Note: the PDK is modified. The flow below ran on ASAP7 with modified .lib files, in which the cells' delays, pin capacitances and power were randomly rescaled. The results are therefore not those of the original ASAP7. The other PDK files (.lef, .gds, wire RC) are unchanged.

==> src/rtl/host_bus_arbiter.sv <==
// Two-master arbiter/sequencer serialising single-beat reads and writes onto the shared bus.
// Define ARB_HOST_PRIORITY_EN for fixed priority to master 0 (PCIe host) instead of round-robin.
module host_bus_arbiter #(
    parameter int unsigned ADDR_W     = 32,
    parameter int unsigned DATA_W     = 32,
    parameter int unsigned RD_LATENCY = 1
) (
    input  logic              clk,
    input  logic              reset,
    input  logic              m0_req,
    input  logic              m0_we,
    input  logic [ADDR_W-1:0] m0_addr,
    input  logic [DATA_W-1:0] m0_wdata,
    output logic              m0_ack,
    output logic [DATA_W-1:0] m0_rdata,
    input  logic              m1_req,
    input  logic              m1_we,
    input  logic [ADDR_W-1:0] m1_addr,
    input  logic [DATA_W-1:0] m1_wdata,
    output logic              m1_ack,
    output logic [DATA_W-1:0] m1_rdata,
    output logic [ADDR_W-1:0] bus_addr,
    output logic [DATA_W-1:0] bus_wdata,
    output logic              bus_we,
    output logic              bus_re,
    input  logic [DATA_W-1:0] bus_rdata,
    output logic [1:0]        grant,
    output logic              busy
);

    localparam int unsigned CNT_W = 4;

    typedef enum logic [1:0] {
        ST_IDLE = 2'd0,
        ST_ADDR = 2'd1,
        ST_WAIT = 2'd2,
        ST_RESP = 2'd3
    } state_t;

    state_t              state_q, state_d;
    logic [CNT_W-1:0]    cnt_q, cnt_d;
    logic                owner_q, owner_d;
    logic                we_q, we_d;
    logic [ADDR_W-1:0]   bus_addr_q, bus_addr_d;
    logic [DATA_W-1:0]   bus_wdata_q, bus_wdata_d;
    logic                bus_we_q, bus_we_d;
    logic                bus_re_q, bus_re_d;
    logic [1:0]          grant_q, grant_d;
    logic                busy_q, busy_d;
    logic                m0_ack_q, m0_ack_d;
    logic                m1_ack_q, m1_ack_d;
    logic [DATA_W-1:0]   m0_rdata_q, m0_rdata_d;
    logic [DATA_W-1:0]   m1_rdata_q, m1_rdata_d;
    logic                pick_m1;

`ifdef ARB_HOST_PRIORITY_EN
    // Host always wins a tie; master 1 only gets the bus when master 0 is silent.
    assign pick_m1 = m1_req & ~m0_req;
`else
    // last_m1 set means master 1 was granted last, so master 0 wins the next tie.
    logic last_m1_q, last_m1_d;
    assign pick_m1 = m1_req & (~m0_req | ~last_m1_q);
`endif

    // Next-state and registered-output logic
    always_comb begin
        state_d     = state_q;
        cnt_d       = cnt_q;
        owner_d     = owner_q;
        we_d        = we_q;
        bus_addr_d  = bus_addr_q;
        bus_wdata_d = bus_wdata_q;
        bus_we_d    = 1'b0;
        bus_re_d    = 1'b0;
        grant_d     = grant_q;
        m0_ack_d    = 1'b0;
        m1_ack_d    = 1'b0;
        m0_rdata_d  = m0_rdata_q;
        m1_rdata_d  = m1_rdata_q;
`ifndef ARB_HOST_PRIORITY_EN
        last_m1_d   = last_m1_q;
`endif
        case (state_q)
            ST_IDLE: begin
                if (m0_req || m1_req) begin
                    owner_d     = pick_m1;
                    we_d        = pick_m1 ? m1_we : m0_we;
                    bus_addr_d  = pick_m1 ? m1_addr : m0_addr;
                    bus_wdata_d = pick_m1 ? m1_wdata : m0_wdata;
                    bus_we_d    = we_d;
                    bus_re_d    = ~we_d;
                    grant_d     = pick_m1 ? 2'b10 : 2'b01;
`ifndef ARB_HOST_PRIORITY_EN
                    last_m1_d   = pick_m1;
`endif
                    state_d     = ST_ADDR;
                end
            end
            ST_ADDR: begin
                if (we_q) begin
                    m0_ack_d = ~owner_q;
                    m1_ack_d = owner_q;
                    state_d  = ST_RESP;
                end else begin
                    cnt_d   = CNT_W'(RD_LATENCY);
                    state_d = ST_WAIT;
                end
            end
            ST_WAIT: begin
                cnt_d = cnt_q - CNT_W'(1);
                // Counter reaches 1 in the cycle the slave drives valid read data.
                if (cnt_q == CNT_W'(1)) begin
                    if (owner_q) begin
                        m1_rdata_d = bus_rdata;
                    end else begin
                        m0_rdata_d = bus_rdata;
                    end
                    m0_ack_d = ~owner_q;
                    m1_ack_d = owner_q;
                    state_d  = ST_RESP;
                end
            end
            ST_RESP: begin
                grant_d = 2'b00;
                state_d = ST_IDLE;
            end
            default: begin
                state_d = ST_IDLE;
            end
        endcase
        busy_d = (state_d != ST_IDLE);
    end

    // State and output registers
    always_ff @(posedge clk or posedge reset) begin
        if (reset) begin
            state_q     <= ST_IDLE;
            cnt_q       <= '0;
            owner_q     <= 1'b0;
            we_q        <= 1'b0;
            bus_addr_q  <= '0;
            bus_wdata_q <= '0;
            bus_we_q    <= 1'b0;
            bus_re_q    <= 1'b0;
            grant_q     <= 2'b00;
            busy_q      <= 1'b0;
            m0_ack_q    <= 1'b0;
            m1_ack_q    <= 1'b0;
            m0_rdata_q  <= '0;
            m1_rdata_q  <= '0;
`ifndef ARB_HOST_PRIORITY_EN
            last_m1_q   <= 1'b1;
`endif
        end else begin
            state_q     <= state_d;
            cnt_q       <= cnt_d;
            owner_q     <= owner_d;
            we_q        <= we_d;
            bus_addr_q  <= bus_addr_d;
            bus_wdata_q <= bus_wdata_d;
            bus_we_q    <= bus_we_d;
            bus_re_q    <= bus_re_d;
            grant_q     <= grant_d;
            busy_q      <= busy_d;
            m0_ack_q    <= m0_ack_d;
            m1_ack_q    <= m1_ack_d;
            m0_rdata_q  <= m0_rdata_d;
            m1_rdata_q  <= m1_rdata_d;
`ifndef ARB_HOST_PRIORITY_EN
            last_m1_q   <= last_m1_d;
`endif
        end
    end

    assign m0_ack    = m0_ack_q;
    assign m1_ack    = m1_ack_q;
    assign m0_rdata  = m0_rdata_q;
    assign m1_rdata  = m1_rdata_q;
    assign bus_addr  = bus_addr_q;
    assign bus_wdata = bus_wdata_q;
    assign bus_we    = bus_we_q;
    assign bus_re    = bus_re_q;
    assign grant     = grant_q;
    assign busy      = busy_q;

endmodule
==> config.mk <==
export PLATFORM = asap7
export DESIGN_NAME = host_bus_arbiter
export DESIGN_NICKNAME = d
export VERILOG_FILES = /design/src/rtl/host_bus_arbiter.sv
export SDC_FILE = /design/constraint.sdc
export NUM_CORES = 1
export LEC_CHECK = 0
export BC_NLDM_LIB_FILES = /design/modified/asap7sc7p5t_AO_RVT_FF_nldm_211120.lib /design/modified/asap7sc7p5t_INVBUF_RVT_FF_nldm_220122.lib /design/modified/asap7sc7p5t_OA_RVT_FF_nldm_211120.lib /design/modified/asap7sc7p5t_SIMPLE_RVT_FF_nldm_211120.lib /design/modified/asap7sc7p5t_SEQ_RVT_FF_nldm_220123.lib
export BUFFER_PORTS_ARGS = -buffer_cell BUFx2_ASAP7_75t_R
export CAP_MARGIN = 10
export CORE_ASPECT_RATIO = 1.25
export CORE_MARGIN = 1
export CORE_UTILIZATION = 39
export CORNER = BC
export DETAILED_ROUTE_END_ITERATION = 16
export PLACE_DENSITY = 0.67
export SYNTH_ARGS = -nofsm -noshare
export SYNTH_HDL_FRONTEND = slang
export SYNTH_SLANG_ARGS = --single-unit
==> constraint.sdc <==
# times in ps, capacitances in fF
create_clock -name clk -period 900 [get_ports clk]
set_clock_uncertainty 15 [all_clocks]
set_input_delay 90 -clock clk [delete_from_list [all_inputs] [get_ports clk]]
set_output_delay 90 -clock clk [all_outputs]
set_load 1 [all_outputs]
==> asap7_excerpts/config.mk <==
# Some lines of asap7/config.mk
# The design's config.mk overrides what is set with ?=.
export DONT_USE_CELLS          = *x1p*_ASAP7* *xp*_ASAP7*
export DONT_USE_CELLS          += SDF* ICG*
export IO_PLACER_H             ?= M4
export IO_PLACER_V             ?= M5
export MIN_ROUTING_LAYER       ?= M2
export MIN_CLK_ROUTING_LAYER   ?= M4
export MAX_ROUTING_LAYER       ?= M7
==> asap7_excerpts/tech.lef <==
# Some lines of asap7/lef/asap7_tech_1x_201209.lef
LAYER M2
  TYPE ROUTING ;
  DIRECTION HORIZONTAL ;
  WIDTH 0.018 ;
  PITCH 0.045 0.036 ;
END M2
LAYER M3
  TYPE ROUTING ;
  DIRECTION VERTICAL ;
  PITCH 0.036 ;
  WIDTH 0.018 ;
END M3
LAYER M4
  TYPE ROUTING ;
  DIRECTION HORIZONTAL ;
  PITCH 0.048 ;
  WIDTH 0.024 ;
END M4
LAYER M5
  TYPE ROUTING ;
  DIRECTION VERTICAL ;
  PITCH 0.048 ;
  WIDTH 0.024 ;
END M5
LAYER M6
  TYPE ROUTING ;
  DIRECTION HORIZONTAL ;
  PITCH 0.064 ;
  WIDTH 0.032 ;
END M6
LAYER M7
  TYPE ROUTING ;
  DIRECTION VERTICAL ;
  PITCH 0.064 ;
  WIDTH 0.032 ;
  TYPE ROUTING ;
  DIRECTION VERTICAL ;
END M7
# Some lines of asap7/lef/asap7sc7p5t_28_R_1x_220121a.lef
SITE asap7sc7p5t
  CLASS CORE ;
  SIZE 0.054 BY 0.270 ;
END asap7sc7p5t
==> asap7_excerpts/setRC.tcl <==
# Some lines of asap7/setRC.tcl
# kohm/um and fF/um, for estimates until the routed wires are extracted.
set_layer_rc -layer M2 -resistance 4.62311E-02 -capacitance 1.84542E-01
set_layer_rc -layer M3 -resistance 3.63251E-02 -capacitance 1.53955E-01
set_layer_rc -layer M4 -resistance 2.03083E-02 -capacitance 1.89434E-01
set_layer_rc -layer M5 -resistance 1.93005E-02 -capacitance 1.71593E-01
set_layer_rc -layer M6 -resistance 1.18619E-02 -capacitance 1.76146E-01
set_layer_rc -layer M7 -resistance 1.25311E-02 -capacitance 1.47030E-01
set_wire_rc -signal -resistance 3.23151E-02 -capacitance 1.73323E-01
set_wire_rc -clock -resistance 5.13971E-02 -capacitance 1.44549E-01
==> asap7_excerpts/modified/cells.lib <==
/* modified .lib (not the original values) */
/* An excerpt, not the whole library; the values are the modified ones that the flow read. Cells:
   for some kinds of gate, the type with the most total area after synthesis (run 1). Some cells of
   the worst setup path after synthesis (run 1) are included. Some of that path's arcs have their
   delay table, with only the index points near the path's slews and loads. Where several tables fit
   an arc's edges, the slowest sets its delay; tables that set no delay on this path are left out.
   Further tables are examples, with their first few index points only. All files have the units and
   conditions of the first. Other cells, attributes and tables are omitted. */
/* /design/modified/asap7sc7p5t_AO_RVT_FF_nldm_211120.lib (modified) */
library (asap7sc7p5t_AO_RVT_FF_nldm_211120) {
  delay_model : table_lookup;
  capacitive_load_unit (1,ff);
  leakage_power_unit : "1pW";
  time_unit : "1ps";
  voltage_unit : "1V";
  input_threshold_pct_fall : 50;
  input_threshold_pct_rise : 50;
  nom_voltage : 0.77;
  output_threshold_pct_fall : 50;
  output_threshold_pct_rise : 50;
  slew_lower_threshold_pct_fall : 10;
  slew_lower_threshold_pct_rise : 10;
  slew_upper_threshold_pct_fall : 90;
  slew_upper_threshold_pct_rise : 90;
  lu_table_template (delay_template_7x7_x1) {
    variable_1 : input_net_transition;
    variable_2 : total_output_net_capacitance;
  }
  power_lut_template (power_template_7x7_x1) {
    variable_1 : input_transition_time;
    variable_2 : total_output_net_capacitance;
  }
  cell (AO222x2_ASAP7_75t_R) {
    area : 0.17496;
    leakage_power () {
      value : 87.0269;
    }
    pin (Y) {
      direction : output;
      function : "(A1 * A2) + (B1 * B2) + (C1 * C2)";
      timing () {
        related_pin : "A2";
        timing_sense : positive_unate;
        timing_type : combinational;
        when : "(A1 * B1 * !B2 * C1 * !C2)";
        cell_fall (delay_template_7x7_x1) {
          index_1 ("5, 10, 20, 40");
          index_2 ("1.44, 2.88");
          values ( \
            "39.0734, 42.9975", \
            "40.4181, 44.3526", \
            "42.7209, 46.6436", \
            "46.9002, 50.8421" \
          );
        }
      }
      internal_power () {
        related_pin : "C2";
        when : "(!A1 * !A2 * !B1 * !B2 * C1)";
        rise_power (power_template_7x7_x1) {
          index_1 ("5, 10, 20");
          index_2 ("1.44, 2.88, 5.76");
          values ( \
            "0.245914, 0.25498, 0.266536", \
            "0.240723, 0.249629, 0.261582", \
            "0.235573, 0.240389, 0.244055" \
          );
        }
      }
    }
    pin (A1) {
      direction : input;
      capacitance : 0.862933;
    }
    pin (A2) {
      direction : input;
      capacitance : 0.814804;
    }
    pin (B1) {
      direction : input;
      capacitance : 0.857524;
    }
    pin (B2) {
      direction : input;
      capacitance : 0.792083;
    }
    pin (C1) {
      direction : input;
      capacitance : 0.919832;
    }
    pin (C2) {
      direction : input;
      capacitance : 0.859188;
    }
  }
}
/* /design/modified/asap7sc7p5t_INVBUF_RVT_FF_nldm_220122.lib (modified) */
library (asap7sc7p5t_INVBUF_RVT_FF_nldm_211120) {
  lu_table_template (delay_template_7x7_x1) {
    variable_1 : input_net_transition;
    variable_2 : total_output_net_capacitance;
  }
  cell (BUFx12f_ASAP7_75t_R) {
    area : 0.26244;
    leakage_power () {
      value : 662.762;
    }
    pin (Y) {
      direction : output;
      function : "A";
      timing () {
        related_pin : "A";
        timing_sense : positive_unate;
        timing_type : combinational;
        cell_fall (delay_template_7x7_x1) {
          index_1 ("5, 10, 20, 40");
          index_2 ("11.52, 23.04");
          values ( \
            "17.9186, 21.6493", \
            "19.9718, 23.7308", \
            "23.8418, 27.623", \
            "29.5377, 33.4441" \
          );
        }
      }
    }
    pin (A) {
      direction : input;
      capacitance : 2.60175;
    }
  }
  cell (BUFx6f_ASAP7_75t_R) {
    area : 0.1458;
    pin (Y) {
      direction : output;
      function : "A";
      timing () {
        related_pin : "A";
        timing_sense : positive_unate;
        timing_type : combinational;
        cell_fall (delay_template_7x7_x1) {
          index_1 ("10, 20");
          index_2 ("5.76, 11.52");
          values ( \
            "19.1796, 22.7136", \
            "23.1484, 26.6176" \
          );
        }
      }
    }
    pin (A) {
      direction : input;
      capacitance : 1.33316;
    }
  }
  cell (INVx1_ASAP7_75t_R) {
    area : 0.04374;
    leakage_power () {
      value : 22.5052;
    }
    pin (Y) {
      direction : output;
      function : "!A";
      timing () {
        related_pin : "A";
        timing_sense : negative_unate;
        timing_type : combinational;
        cell_fall (delay_template_7x7_x1) {
          index_1 ("5, 10, 20");
          index_2 ("1.44, 2.88");
          values ( \
            "5.42197, 8.26995", \
            "6.7462, 9.66424", \
            "8.63617, 12.2051" \
          );
        }
      }
    }
    pin (A) {
      direction : input;
      capacitance : 0.929854;
    }
  }
}
/* /design/modified/asap7sc7p5t_OA_RVT_FF_nldm_211120.lib (modified) */
library (asap7sc7p5t_OA_RVT_FF_nldm_211120) {
  lu_table_template (delay_template_7x7_x1) {
    variable_1 : input_net_transition;
    variable_2 : total_output_net_capacitance;
  }
  power_lut_template (power_template_7x7_x1) {
    variable_1 : input_transition_time;
    variable_2 : total_output_net_capacitance;
  }
  cell (OA211x2_ASAP7_75t_R) {
    area : 0.11664;
    pin (Y) {
      direction : output;
      function : "(A1 * B * C) + (A2 * B * C)";
      timing () {
        related_pin : "A2";
        timing_sense : positive_unate;
        timing_type : combinational;
        cell_fall (delay_template_7x7_x1) {
          index_1 ("5, 10");
          index_2 ("1.44, 2.88, 5.76");
          values ( \
            "20.7036, 23.305, 27.5325", \
            "21.9085, 24.4995, 28.7326" \
          );
        }
      }
    }
    pin (A1) {
      direction : input;
      capacitance : 0.741397;
    }
    pin (A2) {
      direction : input;
      capacitance : 0.781474;
    }
    pin (B) {
      direction : input;
      capacitance : 0.598713;
    }
    pin (C) {
      direction : input;
      capacitance : 0.612748;
    }
  }
  cell (OA21x2_ASAP7_75t_R) {
    area : 0.10206;
    leakage_power () {
      value : 117.209;
    }
    pin (Y) {
      direction : output;
      function : "(A1 * B) + (A2 * B)";
      internal_power () {
        related_pin : "B";
        when : "(!A1 * A2)";
        rise_power (power_template_7x7_x1) {
          index_1 ("5, 10");
          index_2 ("1.44, 2.88, 5.76");
          values ( \
            "0.179091, 0.187379, 0.196615", \
            "0.174225, 0.181962, 0.191689" \
          );
        }
      }
    }
    pin (A1) {
      direction : input;
      capacitance : 0.847149;
    }
    pin (A2) {
      direction : input;
      capacitance : 0.888431;
    }
    pin (B) {
      direction : input;
      capacitance : 0.87176;
    }
  }
}
/* /design/modified/asap7sc7p5t_SIMPLE_RVT_FF_nldm_211120.lib (modified) */
library (asap7sc7p5t_SIMPLE_RVT_FF_nldm_250407) {
  lu_table_template (delay_template_7x7) {
    variable_1 : input_net_transition;
    variable_2 : total_output_net_capacitance;
  }
  cell (AND3x1_ASAP7_75t_R) {
    area : 0.08748;
    cell_leakage_power : 70.2857;
    leakage_power () {
      value : 70.2857;
    }
    pin (Y) {
      direction : output;
      function : "(A * B * C)";
      timing () {
        related_pin : "A";
        timing_sense : positive_unate;
        timing_type : combinational;
        cell_rise (delay_template_7x7) {
          index_1 ("5, 10, 20");
          index_2 ("0.72, 1.44");
          values ( \
            "13.6292, 15.8443", \
            "14.7158, 16.9186", \
            "16.8696, 19.0839" \
          );
        }
      }
    }
    pin (A) {
      direction : input;
      capacitance : 0.777453;
    }
    pin (B) {
      direction : input;
      capacitance : 0.728812;
    }
    pin (C) {
      direction : input;
      capacitance : 0.768046;
    }
  }
  cell (NAND2x1_ASAP7_75t_R) {
    area : 0.08748;
    cell_leakage_power : 60.6089;
    leakage_power () {
      value : 60.6089;
    }
    pin (Y) {
      direction : output;
      function : "(!A) + (!B)";
      timing () {
        related_pin : "A";
        timing_sense : negative_unate;
        timing_type : combinational;
        cell_rise (delay_template_7x7) {
          index_1 ("5, 10, 20");
          index_2 ("0.72, 1.44");
          values ( \
            "10.3141, 12.9771", \
            "12.494, 15.1729", \
            "16.3514, 19.5389" \
          );
        }
      }
    }
    pin (A) {
      direction : input;
      capacitance : 1.5861;
    }
    pin (B) {
      direction : input;
      capacitance : 1.58841;
    }
  }
  cell (NOR2x1_ASAP7_75t_R) {
    area : 0.08748;
    cell_leakage_power : 44.038;
    leakage_power () {
      value : 44.038;
    }
    pin (Y) {
      direction : output;
      function : "(!A * !B)";
      timing () {
        related_pin : "A";
        timing_sense : negative_unate;
        timing_type : combinational;
        cell_rise (delay_template_7x7) {
          index_1 ("5, 10, 20");
          index_2 ("0.72, 1.44, 2.88");
          values ( \
            "7.41358, 9.47765, 13.5147", \
            "8.74522, 10.8752, 14.9324", \
            "10.4608, 13.0003, 17.5085" \
          );
        }
      }
    }
    pin (A) {
      direction : input;
      capacitance : 1.14391;
    }
    pin (B) {
      direction : input;
      capacitance : 1.1594;
    }
  }
  cell (OR4x1_ASAP7_75t_R) {
    area : 0.10206;
    cell_leakage_power : 75.802;
    leakage_power () {
      value : 75.802;
    }
    pin (Y) {
      direction : output;
      function : "(A) + (B) + (C) + (D)";
      timing () {
        related_pin : "A";
        timing_sense : positive_unate;
        timing_type : combinational;
        cell_rise (delay_template_7x7) {
          index_1 ("5, 10, 20");
          index_2 ("0.72, 1.44, 2.88");
          values ( \
            "11.1767, 13.4844, 17.8123", \
            "12.7737, 15.0841, 19.4247", \
            "14.975, 17.3315, 21.709" \
          );
        }
      }
    }
    pin (A) {
      direction : input;
      capacitance : 0.808024;
    }
    pin (B) {
      direction : input;
      capacitance : 0.754783;
    }
    pin (C) {
      direction : input;
      capacitance : 0.753171;
    }
    pin (D) {
      direction : input;
      capacitance : 0.775445;
    }
  }
  cell (TIEHIx1_ASAP7_75t_R) {
    area : 0.04374;
    cell_leakage_power : 0.804307;
    leakage_power () {
      value : 0.804307;
    }
    pin (H) {
      direction : output;
      function : "1";
    }
  }
  cell (XNOR2x2_ASAP7_75t_R) {
    area : 0.16038;
    cell_leakage_power : 128.123;
    leakage_power () {
      value : 128.123;
    }
    pin (Y) {
      direction : output;
      function : "(A * B) + (!A * !B)";
      timing () {
        related_pin : "A";
        timing_sense : non_unate;
        timing_type : combinational;
        cell_rise (delay_template_7x7) {
          index_1 ("5, 10, 20");
          index_2 ("1.44, 2.88, 5.76");
          values ( \
            "27.1632, 30.1335, 35.4663", \
            "28.6768, 31.6542, 36.9816", \
            "31.3259, 34.2995, 39.6406" \
          );
        }
      }
    }
    pin (A) {
      direction : input;
      capacitance : 1.36362;
    }
    pin (B) {
      direction : input;
      capacitance : 1.27807;
    }
  }
}
/* /design/modified/asap7sc7p5t_SEQ_RVT_FF_nldm_220123.lib (modified) */
library (asap7sc7p5t_SEQ_RVT_FF_nldm_220123) {
  lu_table_template (delay_template_7x7) {
    variable_1 : input_net_transition;
    variable_2 : total_output_net_capacitance;
  }
  power_lut_template (passive_power_template_7x1) {
    variable_1 : input_transition_time;
  }
  cell (DFFASRHQNx1_ASAP7_75t_R) {
    area : 0.37908;
    leakage_power () {
      value : 156.35;
    }
    pin (QN) {
      direction : output;
      function : "IQN";
      timing () {
        related_pin : "CLK";
        timing_sense : non_unate;
        timing_type : rising_edge;
        cell_rise (delay_template_7x7) {
          index_1 ("5, 10");
          index_2 ("0.72, 1.44");
          values ( \
            "32.1412, 35.2139", \
            "33.4593, 36.5409" \
          );
        }
      }
    }
    pin (CLK) {
      direction : input;
      capacitance : 0.523278;
      internal_power () {
        when : "(!D * !RESETN * !SETN * !QN)";
        rise_power (passive_power_template_7x1) {
          index_1 ("5, 10");
          values ( \
            "0.404745, 0.398889" \
          );
        }
      }
    }
    pin (D) {
      direction : input;
      capacitance : 0.648366;
    }
    pin (RESETN) {
      direction : input;
      capacitance : 0.835025;
    }
    pin (SETN) {
      direction : input;
      capacitance : 1.21104;
    }
    ff (IQN,IQNN) {
      clear : "!SETN";
      clocked_on : "CLK";
      next_state : "!D";
      preset : "!RESETN";
    }
  }
}
(results with the modified .lib)
* After elaboration in Yosys (flattened, before gate mapping) *
Cells that the tools add are included.
W data, S select, Z words.

word-level totals
  input bits = 166
  word-level logic and storage cells = 60
  output and inout bits = 135
  flip-flop bits (word level) = 144

operators by class
  multiplexer cells = 22
  bitwise gates (word level) = 6
  add/subtract/negate cells = 1
  reductions and logical operators = 10
  eq/ne operators = 6

operator list
  cell                   number
  $mux W32               2
  $mux W1                10
  $mux W2                4
  $pmux W2 S4            1
  $pmux W4 S2            1
  $reduce_and A2 Y1      3
  $reduce_and A3 Y1      2
  $reduce_bool A2 Y1     3
  $eq A2 B2 Y1 const B   2
  $eq A4 B1 Y1 const B   1
  $mux W4                1
  $ne A2 B2 Y1 const B   2
  $not A1 Y1             4
  $pmux W1 S2            2
  $pmux W2 S2            1
  $sub A4 B1 Y4 const B  1
  $eq A2 B1 Y1 const B   1
  $logic_not A2 Y1       1
  $and A1 B1 Y1          1
  $logic_or A1 B1 Y1     1
  $or A1 B1 Y1           1

* Longest topological paths before layout *
Gate-level depths: netlist (run 1).

  depth in word-level cells = 7
  depth in mapped cells = 7
  mapped depth without buffers = 4

* Least setup slack after synthesis (run 1) *
No wires, ideal clock.

  path kind = input -> register
  start = in m1_req
  end = reg bus_addr_q[0] (netlist: bus_addr[0])
  buffers on the path = 2
  required time = 879.3 ps
  arrival time = 202.9 ps
  path slack = 676.5 ps
  library setup time = 5.7 ps
  stages = 5
  cells stage by stage = INVx1 -> OA211x2 -> BUFx12f -> BUFx6f -> AO222x2

on the way
  cells in the longest elaborated chain, start to end = 2
  elaborated cells on any way between the ends = 4
  classes of those cells = 1 x mux; 1 x bitwise; 2 x reduce/logical

RTL lines
  element                                              line    source
  start, declared                                      16      input logic m1_req,
  $and A1 B1 Y1 or $logic_or A1 B1 Y1 (tied branches)  62, 85
  $mux W32 or $reduce_and A2 Y1 (tied branches)        --
  end signal, assigned                                 159     bus_addr_q <= bus_addr_d;
  end, declared                                        44      logic [ADDR_W-1:0] bus_addr_q, bus_addr_d;

Several ways; a longest one is shown, not always the timed one.
A chain may end at the register's enable or synchronous reset.

* Worst setup path in the final report (run 1) *
  start = reg state_q[1]
  end = reg m0_rdata_q[26] (netlist: m0_rdata[26])

on the way
  cells in the longest elaborated chain, start to end = 2

RTL lines
  element                             line  source
  start, declared                     40    state_t state_q, state_d;
  start signal, assigned              155   state_q <= state_d;
  $eq A2 B2 Y1                        83    case (state_q)
  $reduce_and A3 Y1 (no source line)  --
  end signal, assigned                167   m0_rdata_q <= m0_rdata_d;
  end, declared                       52    logic [DATA_W-1:0] m0_rdata_q, m0_rdata_d;

No other way between the ends.

* Cells and area after synthesis (run 1), for the excerpt's cell types *
cells by type
  cell                           number  total area (sq um)
  DFFASRHQNx1                    144     54.588
  AO222x2                        64      11.197
  OA21x2                         67      6.838
  INVx1                          147     6.430
  NAND2x1                        65      5.686
  BUFx12f                        10      2.624
  BUFx6f                         10      1.458
  OR4x1                          4       0.408
  AND3x1                         4       0.350
  OA211x2                        3       0.350
  NOR2x1                         3       0.262
  XNOR2x2                        1       0.160
  TIEHIx1                        1       0.044
  types not in the excerpt (11)  44      4.287
  total                          567     94.683

* Slew, load and delay along the worst setup path after synthesis (run 1) *
No wires, ideal clock.

start of the path
  path kind = input -> register
  input arrival = 90.0 ps

arcs
  cell     pins     edges         slew at the input (ps)  load (fF)  cell delay (ps)
  INVx1    A to Y   rise to fall  0.0                     1.68       4.6
  OA211x2  A2 to Y  fall to fall  7.5                     3.17       24.3
  BUFx12f  A to Y   fall to fall  14.5                    14.52      22.7
  BUFx6f   A to Y   fall to fall  14.1                    8.15       22.2
  AO222x2  A2 to Y  fall to fall  13.4                    0.65       39.0

at the end point
  arrival time = 202.9 ps
  required time = 879.3 ps
  path slack = 676.5 ps

(results with the modified .lib)
==> results of run 1 <==
[cells by family (layout without fill, tap and decap cells)]
kind of cell           after synthesis  count (layout)  share of synthesized area (%)
XOR/XNOR                             1               1                          0.169
flip-flops                         144             144                           57.7
other                                1             144                         0.0462
AND/OR/NAND/NOR                     85              85                           8.10
buffers and inverters              186             482                           12.7
AO/OA/AOI/OAI                      150             150                           21.4
[synthesized netlist by cell type, types with 3 or more instances]
master	instances	area share, %
NOR2x1	3	0.28
AO21x1	5	0.46
AO222x2	64	12
AOI21x1	4	0.49
OAI21x1	5	0.62
OA211x2	3	0.37
DFFASRHQNx1	144	58
BUFx12f	10	2.8
OR3x1	3	0.28
BUFx3	7	0.65
OR4x1	4	0.43
INVx1	147	6.8
OA21x2	67	7.2
AND3x1	4	0.37
BUFx6f	10	1.5
NAND2x1	65	6.0
BUFx2	12	0.92
[sequential cells by signal, indices dropped and copies added, names as in the netlist]
signal	flops
cnt_q	4
bus_wdata	32
last_m1_q	1
m0_ack	1
state_q	2
we_q	1
busy	1
m1_ack	1
owner_q	1
bus_we	1
bus_addr	32
m0_rdata	32
bus_re	1
grant	2
m1_rdata	32
[where the power goes]
part / switching [mW] / internal, mW / leakage (nW)
clock network: 0.0986 / 0.0886 / 5.54
logic: 0.281 / 0.288 / 33.1
registers: 0.0992 / 0.509 / 13.8
[per-stage QoR]
| stage | instance area [µm²] | setup slack [ps] | cells | total power, mW | hold slack, ps |
|---|---|---|---|---|---|
| after floorplan | 101 | 472 | 710 | 1.05 | 23.1 |
| after global placement | 121 | 525 | 1103 | 1.18 | 24.8 |
| after detailed placement | 122 | 523 | 1104 | 1.19 | 25.3 |
| after CTS | 127 | 521 | 1134 | 1.37 | 9.70 |
| after global routing | 127 | 502 | 1134 | 1.41 | 7.42 |
| final | 127 | 507 | 1134 | 1.36 | 12.6 |
[layout make-up]
| cell class | instances | area (µm²) | share of cell area [%] |
|---|---|---|---|
| Clock buffer | 20 | 4.32 | 3.41 |
| Sequential cell | 144 | 54.6 | 43.1 |
| Inverter | 147 | 6.46 | 5.10 |
| Multi-Input combinational cell | 236 | 28.1 | 22.2 |
| Clock inverter | 10 | 0.612 | 0.484 |
| Tie cell | 144 | 6.30 | 4.97 |
| Timing Repair Buffer | 305 | 22.5 | 17.8 |
| Tap cell | 128 | 3.73 | 2.95 |
[metal layers]
layer  up-vias  GRT usage [%]
M7           -              0
M6           0              0
M5           0           6.17
M1        2597              -
M4         205           5.48
M3         566           15.3
M2        3669           19.0
[final timing paths]
kind	endpoint	cells past startpoint	slack [ps]	startpoint
hold reg to reg	m1_ack$_DFF_PP0_	1	22	owner_q$_DFFE_PP0P_
hold / removal	bus_wdata[13]$_DFFE_PP0P_	2	13	reset
setup reg to reg	m0_rdata[26]$_DFFE_PP0P_	5	507	state_q[1]$_DFF_PP0_
min in group clk	m1_rdata[22]$_DFFE_PP0P_	2	13	bus_rdata[22]
setup / recovery	m0_rdata[26]$_DFFE_PP0P_	5	507	state_q[1]$_DFF_PP0_
max in group asynchronous	last_m1_q$_DFFE_PP1P_	3	694	reset
==> flow_summary.json, run 1 <==
{
  "fin_util_pct": 52.8,
  "grt_pass1_wl_um": 3540,
  "worstMarginPinSlew_ps": 233,
  "root_buffer": "BUFx4",
  "max_cap_violations": 0,
  "core_region_area_um2": 240,
  "ys_ff_latch": 144,
  "synthCells": 567,
  "m2_length_um": 754,
  "vias": 7037,
  "fp-row-count": 64,
  "route.m4.wl_um": 337,
  "synth.distinct_cells": 24,
  "grt_max_degree": 68,
  "clk_latency_ps": 81,
  "drv_slew": 0,
  "clock_sinks": 144,
  "hp-class": "input pin to async pin",
  "wirelength_um": 2310,
  "post_cts_resize_count": 0,
  "powerDensity_nw_per_um2": 10800,
  "start_kind": "flop",
  "postCtsSetupRepairBufs": 0,
  "cp_max_fo": 42,
  "relSlewSlack_pct": 27.3,
  "path_cells": "OR2x2 > OR4x2 > BUFx3 > NAND2x1 > OA21x2",
  "dr.pass1.iters": 4,
  "crit_path_top_delay_cell": "BUFx3",
  "setup_viol_count_final": 0,
  "drcViolationCount": 0,
  "fp.dieW_um": 15.9,
  "drtIter0Drc": 192,
  "first_global_vias": 6689,
  "cts_htree_levels": 4,
  "grt_use_total_pct": 9.12,
  "dp_hpwl_um": 1750,
  "max-clock-path-buffers": 2,
  "tns_ps": 0,
  "clock.fmax_ghz": 2.54,
  "netlist_area_um2": 94.7,
  "grt_overflow": 0,
  "cp.buffers_inverters": 1,
  "wl_m3_um": 973,
  "finalCritPeriodShare_pct": 43.7,
  "gp_congestion": 0.574,
  "final_layout_size_suffix_gt1_share_pct": 47.6,
  "avgRoutedWirePerCell_um": 2.04,
  "yosysSeqAreaShare_pct": 57.7,
  "hold_violations": 0,
  "crit_path_max_incr_delay_ps": 89,
  "nFillCells": 1226,
  "cts_tree": "done",
  "avgViaCountPerCell": 6.21,
  "required_ps": 952,
  "initial_core_util_pct": 39.5,
  "numPortBuffers": 300,
  "avgSynthCellArea_um2": 0.167,
  "final_common_cell": "BUFx2",
  "fp.dieArea_um2": 309,
  "crit_family": "simple AND/OR/NAND/NOR gates",
  "p_leak_nw": 52.4,
  "fin_nets": 1161,
  "cts_buffers": 17,
  "ys.flop_type": "DFFASRHQNx1",
  "critical_path_class": "flop to flop",
  "critical_path_arrival_ps": 445,
  "async_flop_share_pct": 100,
  "antenna_cells": 0,
  "holdBufCountCts": 0,
  "area_growth_pct": 33.7,
  "final_cell_mix": "301 x BUFx2, 146 x INVx1, 144 x DFFASRHQNx1, 144 x TIEHIx1, 67 x OA21x2",
  "fp.dieH_um": 19.4,
  "clkTransAtPathRegs_ps": 17,
  "final_antenna_net_count": 0,
  "fin_crit_ps": 393,
  "cp-end-kind": "flop",
  "rsz0062_at_grt": "false",
  "ir_worst_vdd_mv": 2.33,
  "synth-warning-count": 1,
  "highest_layer": "M5",
  "status": "completed",
  "io_pins": 301
}
No activity file was read; power rests on OpenSTA's default activity.
==> inputs of run 2 (changes only) <==
- ABC_AREA: default -> 1
- clock period: 900 -> 362 ps (I/O delays scaled with it)
(results with the modified .lib)
==> run 2 against run 1 <==
- the run now ends with hold timing unresolved
- combinational power rose to 3.6 times the previous value
- global-route usage rose by 1.4 points
- sequential share of layout area fell by 14 points
- power rose to 3.0 times the previous value
- non-clock buffer count rose by 478
- worst setup slack got worse by 460 ps
- flip-flop and latch count did not move
- register-to-register slack got worse by 460 ps
- via count rose by 66%
- cell count rose by 70%
- maximum frequency rose by 26%
- cell area rose by 47%
- critical path type unchanged
==> flow_summary.json, run 2 <==
{
  "yosysMostFrequentCell": "NOR2x1",
  "fp-row-count": 71,
  "first_global_vias": 10600,
  "critical_path_arrival_ps": 366,
  "drv_slew": 0,
  "drcViolationCount": 0,
  "powerDensity_nw_per_um2": 21700,
  "finalCritPeriodShare_pct": 86.2,
  "p_leak_nw": 97.4,
  "final_common_cell": "BUFx2",
  "cts_tree": "done",
  "start_kind": "flop",
  "p_switching_mw": 1.78,
  "io_pins": 301,
  "avgSynthCellArea_um2": 0.131,
  "ys_ff_latch": 144,
  "ys.flop_type": "DFFASRHQNx1",
  "whs_ps": -4.05,
  "critical_path_class": "flop to flop",
  "postCtsSetupRepairBufs": 0,
  "relSlewSlack_pct": 39.1,
  "grt_overflow": 0,
  "vias": 11700,
  "required_ps": 416,
  "clkTransAtPathRegs_ps": 16,
  "rsz0062_at_grt": "false",
  "grt_use_total_pct": 10.5,
  "netlist_area_um2": 118,
  "avgRoutedWirePerCell_um": 1.83,
  "synthCells": 899,
  "dp_hpwl_um": 2110,
  "ir_worst_vdd_mv": 7.73,
  "cp_max_fo": 40,
  "wirelength_um": 3540,
  "dr.pass1.iters": 4,
  "fin_crit_ps": 312,
  "power_frac_clock_pct": 13.6,
  "worstMarginPinSlew_ps": 195,
  "status": "finished with violations",
  "final_cell_mix": "765 x BUFx2, 202 x NOR2x1, 187 x INVx1",
  "clock.fmax_ghz": 3.21,
  "nFillCells": 1418,
  "clock_sinks": 144,
  "hold_violations": 5,
  "grt_max_degree": 68,
  "post_cts_resize_count": 0,
  "fp.dieW_um": 17.6,
  "switching_share_pct": 43.9,
  "gp_congestion": 0.562,
  "final_antenna_net_count": 0,
  "internal_power_mw": 2.27,
  "yosysTopAreaCell": "DFFASRHQNx1",
  "initial_core_util_pct": 39.8,
  "area_growth_pct": 57.8,
  "p_seq_share_pct": 35.9,
  "avgViaCountPerCell": 6.04,
  "synth.distinct_cells": 23,
  "final_layout_size_suffix_gt1_share_pct": 46.4,
  "tns_ps": 0,
  "max-clock-path-buffers": 2,
  "yosysTopAreaCellShare_pct": 46.2,
  "synth-warning-count": 1,
  "drtIter0Drc": 217,
  "antenna_cells": 0,
  "grt_pass1_wl_um": 5090,
  "yosysSeqAreaShare_pct": 46.2,
  "clk_latency_ps": 82,
  "numPortBuffers": 300,
  "fp.dieArea_um2": 377,
  "violations": "hold timing",
  "root_buffer": "BUFx4",
  "cp-end-kind": "flop",
  "power_frac_comb_pct": 50.6,
  "hp-class": "input pin to async pin",
  "setup_viol_count_final": 0,
  "max_cap_violations": 0,
  "synth_area_leaders": "DFFASRHQNx1 46%, NOR2x1 15%, OAI21x1 14%",
  "yosys-top-cells-count": "202 x NOR2x1, 189 x INVx1, 144 x DFFASRHQNx1",
  "cts_buffers": 17,
  "core_region_area_um2": 297,
  "fp.dieH_um": 21.5,
  "async_flop_share_pct": 100,
  "cts_htree_levels": 4,
  "fin_nets": 1944
}
## run 2: cells by family after synthesis
family	Yosys count	share of synthesized area (%)
AOI/OAI and AO/OA	212	19.2
other	1	0.0370
xor gates and xnor gates	2	0.271
DFF	144	46.2
buffers and inverters	256	12.3
and+or+nand+nor	284	22.0
## run 2: final cells by class
class	count	area (µm²)	area share, %
repair buffers	783	57.9	31.1
flip-flops and latches	144	54.6	29.3
multi-input cells	498	49.0	26.3
inverters	190	8.37	4.49
tie cells	144	6.30	3.38
clock buffers	25	5.54	2.97
well taps	142	4.14	2.22
clock inverters	7	0.525	0.282
## run 2: power by group through the flow
stage / sequential [mW] / clock [mW] / combinational (mW)
3_5_place_dp: 1.47 / 0 / 1.79
4_1_cts: 1.45 / 0.553 / 1.99
5_1_grt: 1.47 / 0.572 / 2.15
3_3_place_gp: 1.47 / 0 / 1.78
6_report: 1.45 / 0.549 / 2.05
2_1_floorplan: 1.42 / 0 / 1.47
## run 2: what timing repair did
action	in CTS	in global routing
hold endpoints to repair	191	98
endpoints found under the setup margin	0	0
hold buffers	296	168
## run 2: critical path: stages (launching register included)
cell and delay [ps]:
DFFASRHQNx1 57, AND2x4 37, AND2x4 51, BUFx6f 45, OAI21x1 12, BUFx2 21, OAI21x1 8, BUFx2 19
## run 2: layer usage
metal | global-route usage, % | vias to the layer above | routed length (µm)
M7 | 0 | - | 0
M6 | 0 | 0 | 0
M5 | 3.20 | 0 | 148
M4 | 5.47 | 167 | 453
M3 | 21.9 | 891 | 1830
M2 | 20.8 | 6196 | 1110
M1 | - | 4417 | -
## run 2: path summary, 6_finish.rpt
path,start,slack [ps],cells past startpoint,endpoint
worst max-delay path,state_q[1]$_DFF_PP0_,50,7,bus_wdata[15]$_DFFE_PP0P_
worst min-delay path,reset,-4,4,busy$_DFF_PP0_
max in group asynchronous,reset,226,5,bus_wdata[20]$_DFFE_PP0P_
worst max register to register,state_q[1]$_DFF_PP0_,50,7,bus_wdata[15]$_DFFE_PP0P_
worst min register to register,grant[1]$_DFFE_PP0P_,21,1,grant[1]$_DFFE_PP0P_
min in group clk,m0_wdata[30],4,6,bus_wdata[30]$_DFFE_PP0P_
## run 2: stage by stage
step	setup slack [ps]	cell area (µm²)	instances	utilization [%]	power [mW]
after CTS	67.8	174	1765	58.6	3.99
after global placement	107	147	1437	49.3	3.25
final	50.1	186	1933	62.7	4.05
after detailed placement	104	147	1437	49.3	3.26
after floorplan	147	124	1042	-	2.90
after global routing	47.1	186	1933	62.7	4.19
==> inputs of run 3 (changes only) <==
- CELL_PAD_IN_SITES_DETAIL_PLACEMENT: default -> 2
- CELL_PAD_IN_SITES_GLOBAL_PLACEMENT: default -> 2
- CORE_UTILIZATION: 39 -> 35
- PLACE_DENSITY: 0.67 -> 0.87
- clock period: 362 -> 370 ps (I/O delays scaled with it)
(results with the modified .lib)
==> run 3 against run 2 <==
- the run now ends clean
- largest power group unchanged
- count of clock-buffer cells in the layout unchanged
- via count increased by 13%
- critical path type unchanged
- power increased by 3.1%
- register-to-register slack got worse by 9 ps
==> flow_summary.json, run 3 (same netlist as run 2, synthesis figures left out) <==
{
  "status": "completed",
  "drtIter0Drc": 267,
  "fp.dieArea_um2": 415,
  "drv_slew": 0,
  "numPortBuffers": 300,
  "post_cts_resize_count": 0,
  "critical_path_arrival_ps": 384,
  "fp-row-count": 75,
  "powerDensity_nw_per_um2": 22600,
  "core_region_area_um2": 331,
  "drcViolationCount": 0,
  "worstMarginPinSlew_ps": 189,
  "nFillCells": 2585,
  "start_kind": "flop",
  "finalCritPeriodShare_pct": 88.8,
  "io_pins": 301,
  "dp_hpwl_um": 2520,
  "postCtsSetupRepairBufs": 0,
  "whs_ps": 5.72,
  "hp-class": "input pin to flop",
  "grt_pass1_wl_um": 7300,
  "cts_htree_levels": 4,
  "final_cell_mix": "762 x BUFx2, 202 x NOR2x1, 187 x INVx1",
  "clkTransAtPathRegs_ps": 16,
  "fp.dieH_um": 22.5,
  "root_buffer": "BUFx4",
  "total_power_mw": 4.18,
  "cp-end-kind": "flop",
  "avgViaCountPerCell": 6.85,
  "final_common_cell": "BUFx2",
  "avgRoutedWirePerCell_um": 3.32,
  "vias": 13200,
  "fp.dieW_um": 18.4,
  "critical_path_class": "flop to flop",
  "relSlewSlack_pct": 40.8,
  "ir_worst_vdd_mv": 8.78,
  "initial_core_util_pct": 35.7,
  "first_global_vias": 11500,
  "max_cap_violations": 0,
  "p_leak_nw": 95.5,
  "grt_use_total_pct": 14.4,
  "grt_max_degree": 68,
  "cts_tree": "done",
  "setup_viol_count_final": 0,
  "max-clock-path-buffers": 2,
  "cp_max_fo": 34,
  "clock.fmax_ghz": 3.04,
  "wirelength_um": 6420,
  "stdcell_count": 1933,
  "fin_nets": 1938,
  "required_ps": 425,
  "final_antenna_net_count": 0,
  "area_growth_pct": 56.5,
  "gp_congestion": 0.553,
  "fin_crit_ps": 329,
  "cts_buffers": 17,
  "hold_violations": 0,
  "clock_sinks": 144,
  "antenna_cells": 0,
  "clk_latency_ps": 84,
  "grt_overflow": 0,
  "dp.cells": 1445,
  "final_layout_size_suffix_gt1_share_pct": 46.2,
  "holdBufCountCts": 297,
  "tns_ps": 0,
  "dr.pass1.iters": 4,
  "rsz0062_at_grt": "false"
}
## run 3: cell type report
| class | count | area (µm²) | area share, % |
|---|---|---|---|
| tie | 144 | 6.30 | 3.41 |
| sequential | 144 | 54.6 | 29.5 |
| inverter | 190 | 8.37 | 4.53 |
| tap | 150 | 4.37 | 2.37 |
| multi-input combinational | 498 | 49.0 | 26.5 |
| timing repair buffer | 777 | 57.5 | 31.1 |
| clock buffer | 25 | 4.45 | 2.41 |
| clock inverter | 5 | 0.292 | 0.158 |
## run 3: final timing paths
check,from,endpoint,cells after the start,slack (ps)
setup / recovery,state_q[1]$_DFF_PP0_,bus_addr[8]$_DFFE_PP0P_,7,41
hold / removal,bus_rdata[20],m0_rdata[20]$_DFFE_PP0P_,6,6
setup reg to reg,state_q[1]$_DFF_PP0_,bus_addr[8]$_DFFE_PP0P_,7,41
hold reg to reg,grant[1]$_DFFE_PP0P_,grant[1]$_DFFE_PP0P_,1,29
max in group asynchronous,reset,m1_rdata[17]$_DFFE_PP0P_,6,204
min in group asynchronous,reset,m0_rdata[22]$_DFFE_PP0P_,5,10
## run 3: critical path: stages (launching register included)
cell	delay [ps]
DFFASRHQNx1	61
AND2x4	26
AND2x4	47
BUFx6f	47
OAI21x1	14
BUFx2	26
OAI21x1	9
BUFx2	20
## run 3: power breakdown
group	switching (mW)	internal (mW)	total, mW
Clock	0.254	0.207	0.462
Sequential	0.274	1.22	1.49
Combinational	1.48	0.741	2.22
## run 3: routing by layer
layer | wire, µm | track usage [%] | vias to the layer above | share of wire (%)
M1 | - | - | 4403 | -
M2 | 2070 | 30.4 | 7254 | 32
M3 | 3060 | 29.6 | 1382 | 48
M4 | 1050 | 5.91 | 206 | 16
M5 | 236 | 4.46 | 0 | 3.7
M6 | 0 | 0 | 0 | 0
M7 | 0 | 0 | - | 0
## run 3: stage by stage
step / utilization (%) / cell area, µm² / setup WS [ps]
after floorplan: - / 124 / 154
after global placement: 44.3 / 147 / 115
after detailed placement: 44.3 / 147 / 109
after CTS: 52.3 / 173 / 75.5
after global routing: 55.8 / 185 / 41.2
final: 55.8 / 185 / 41.4
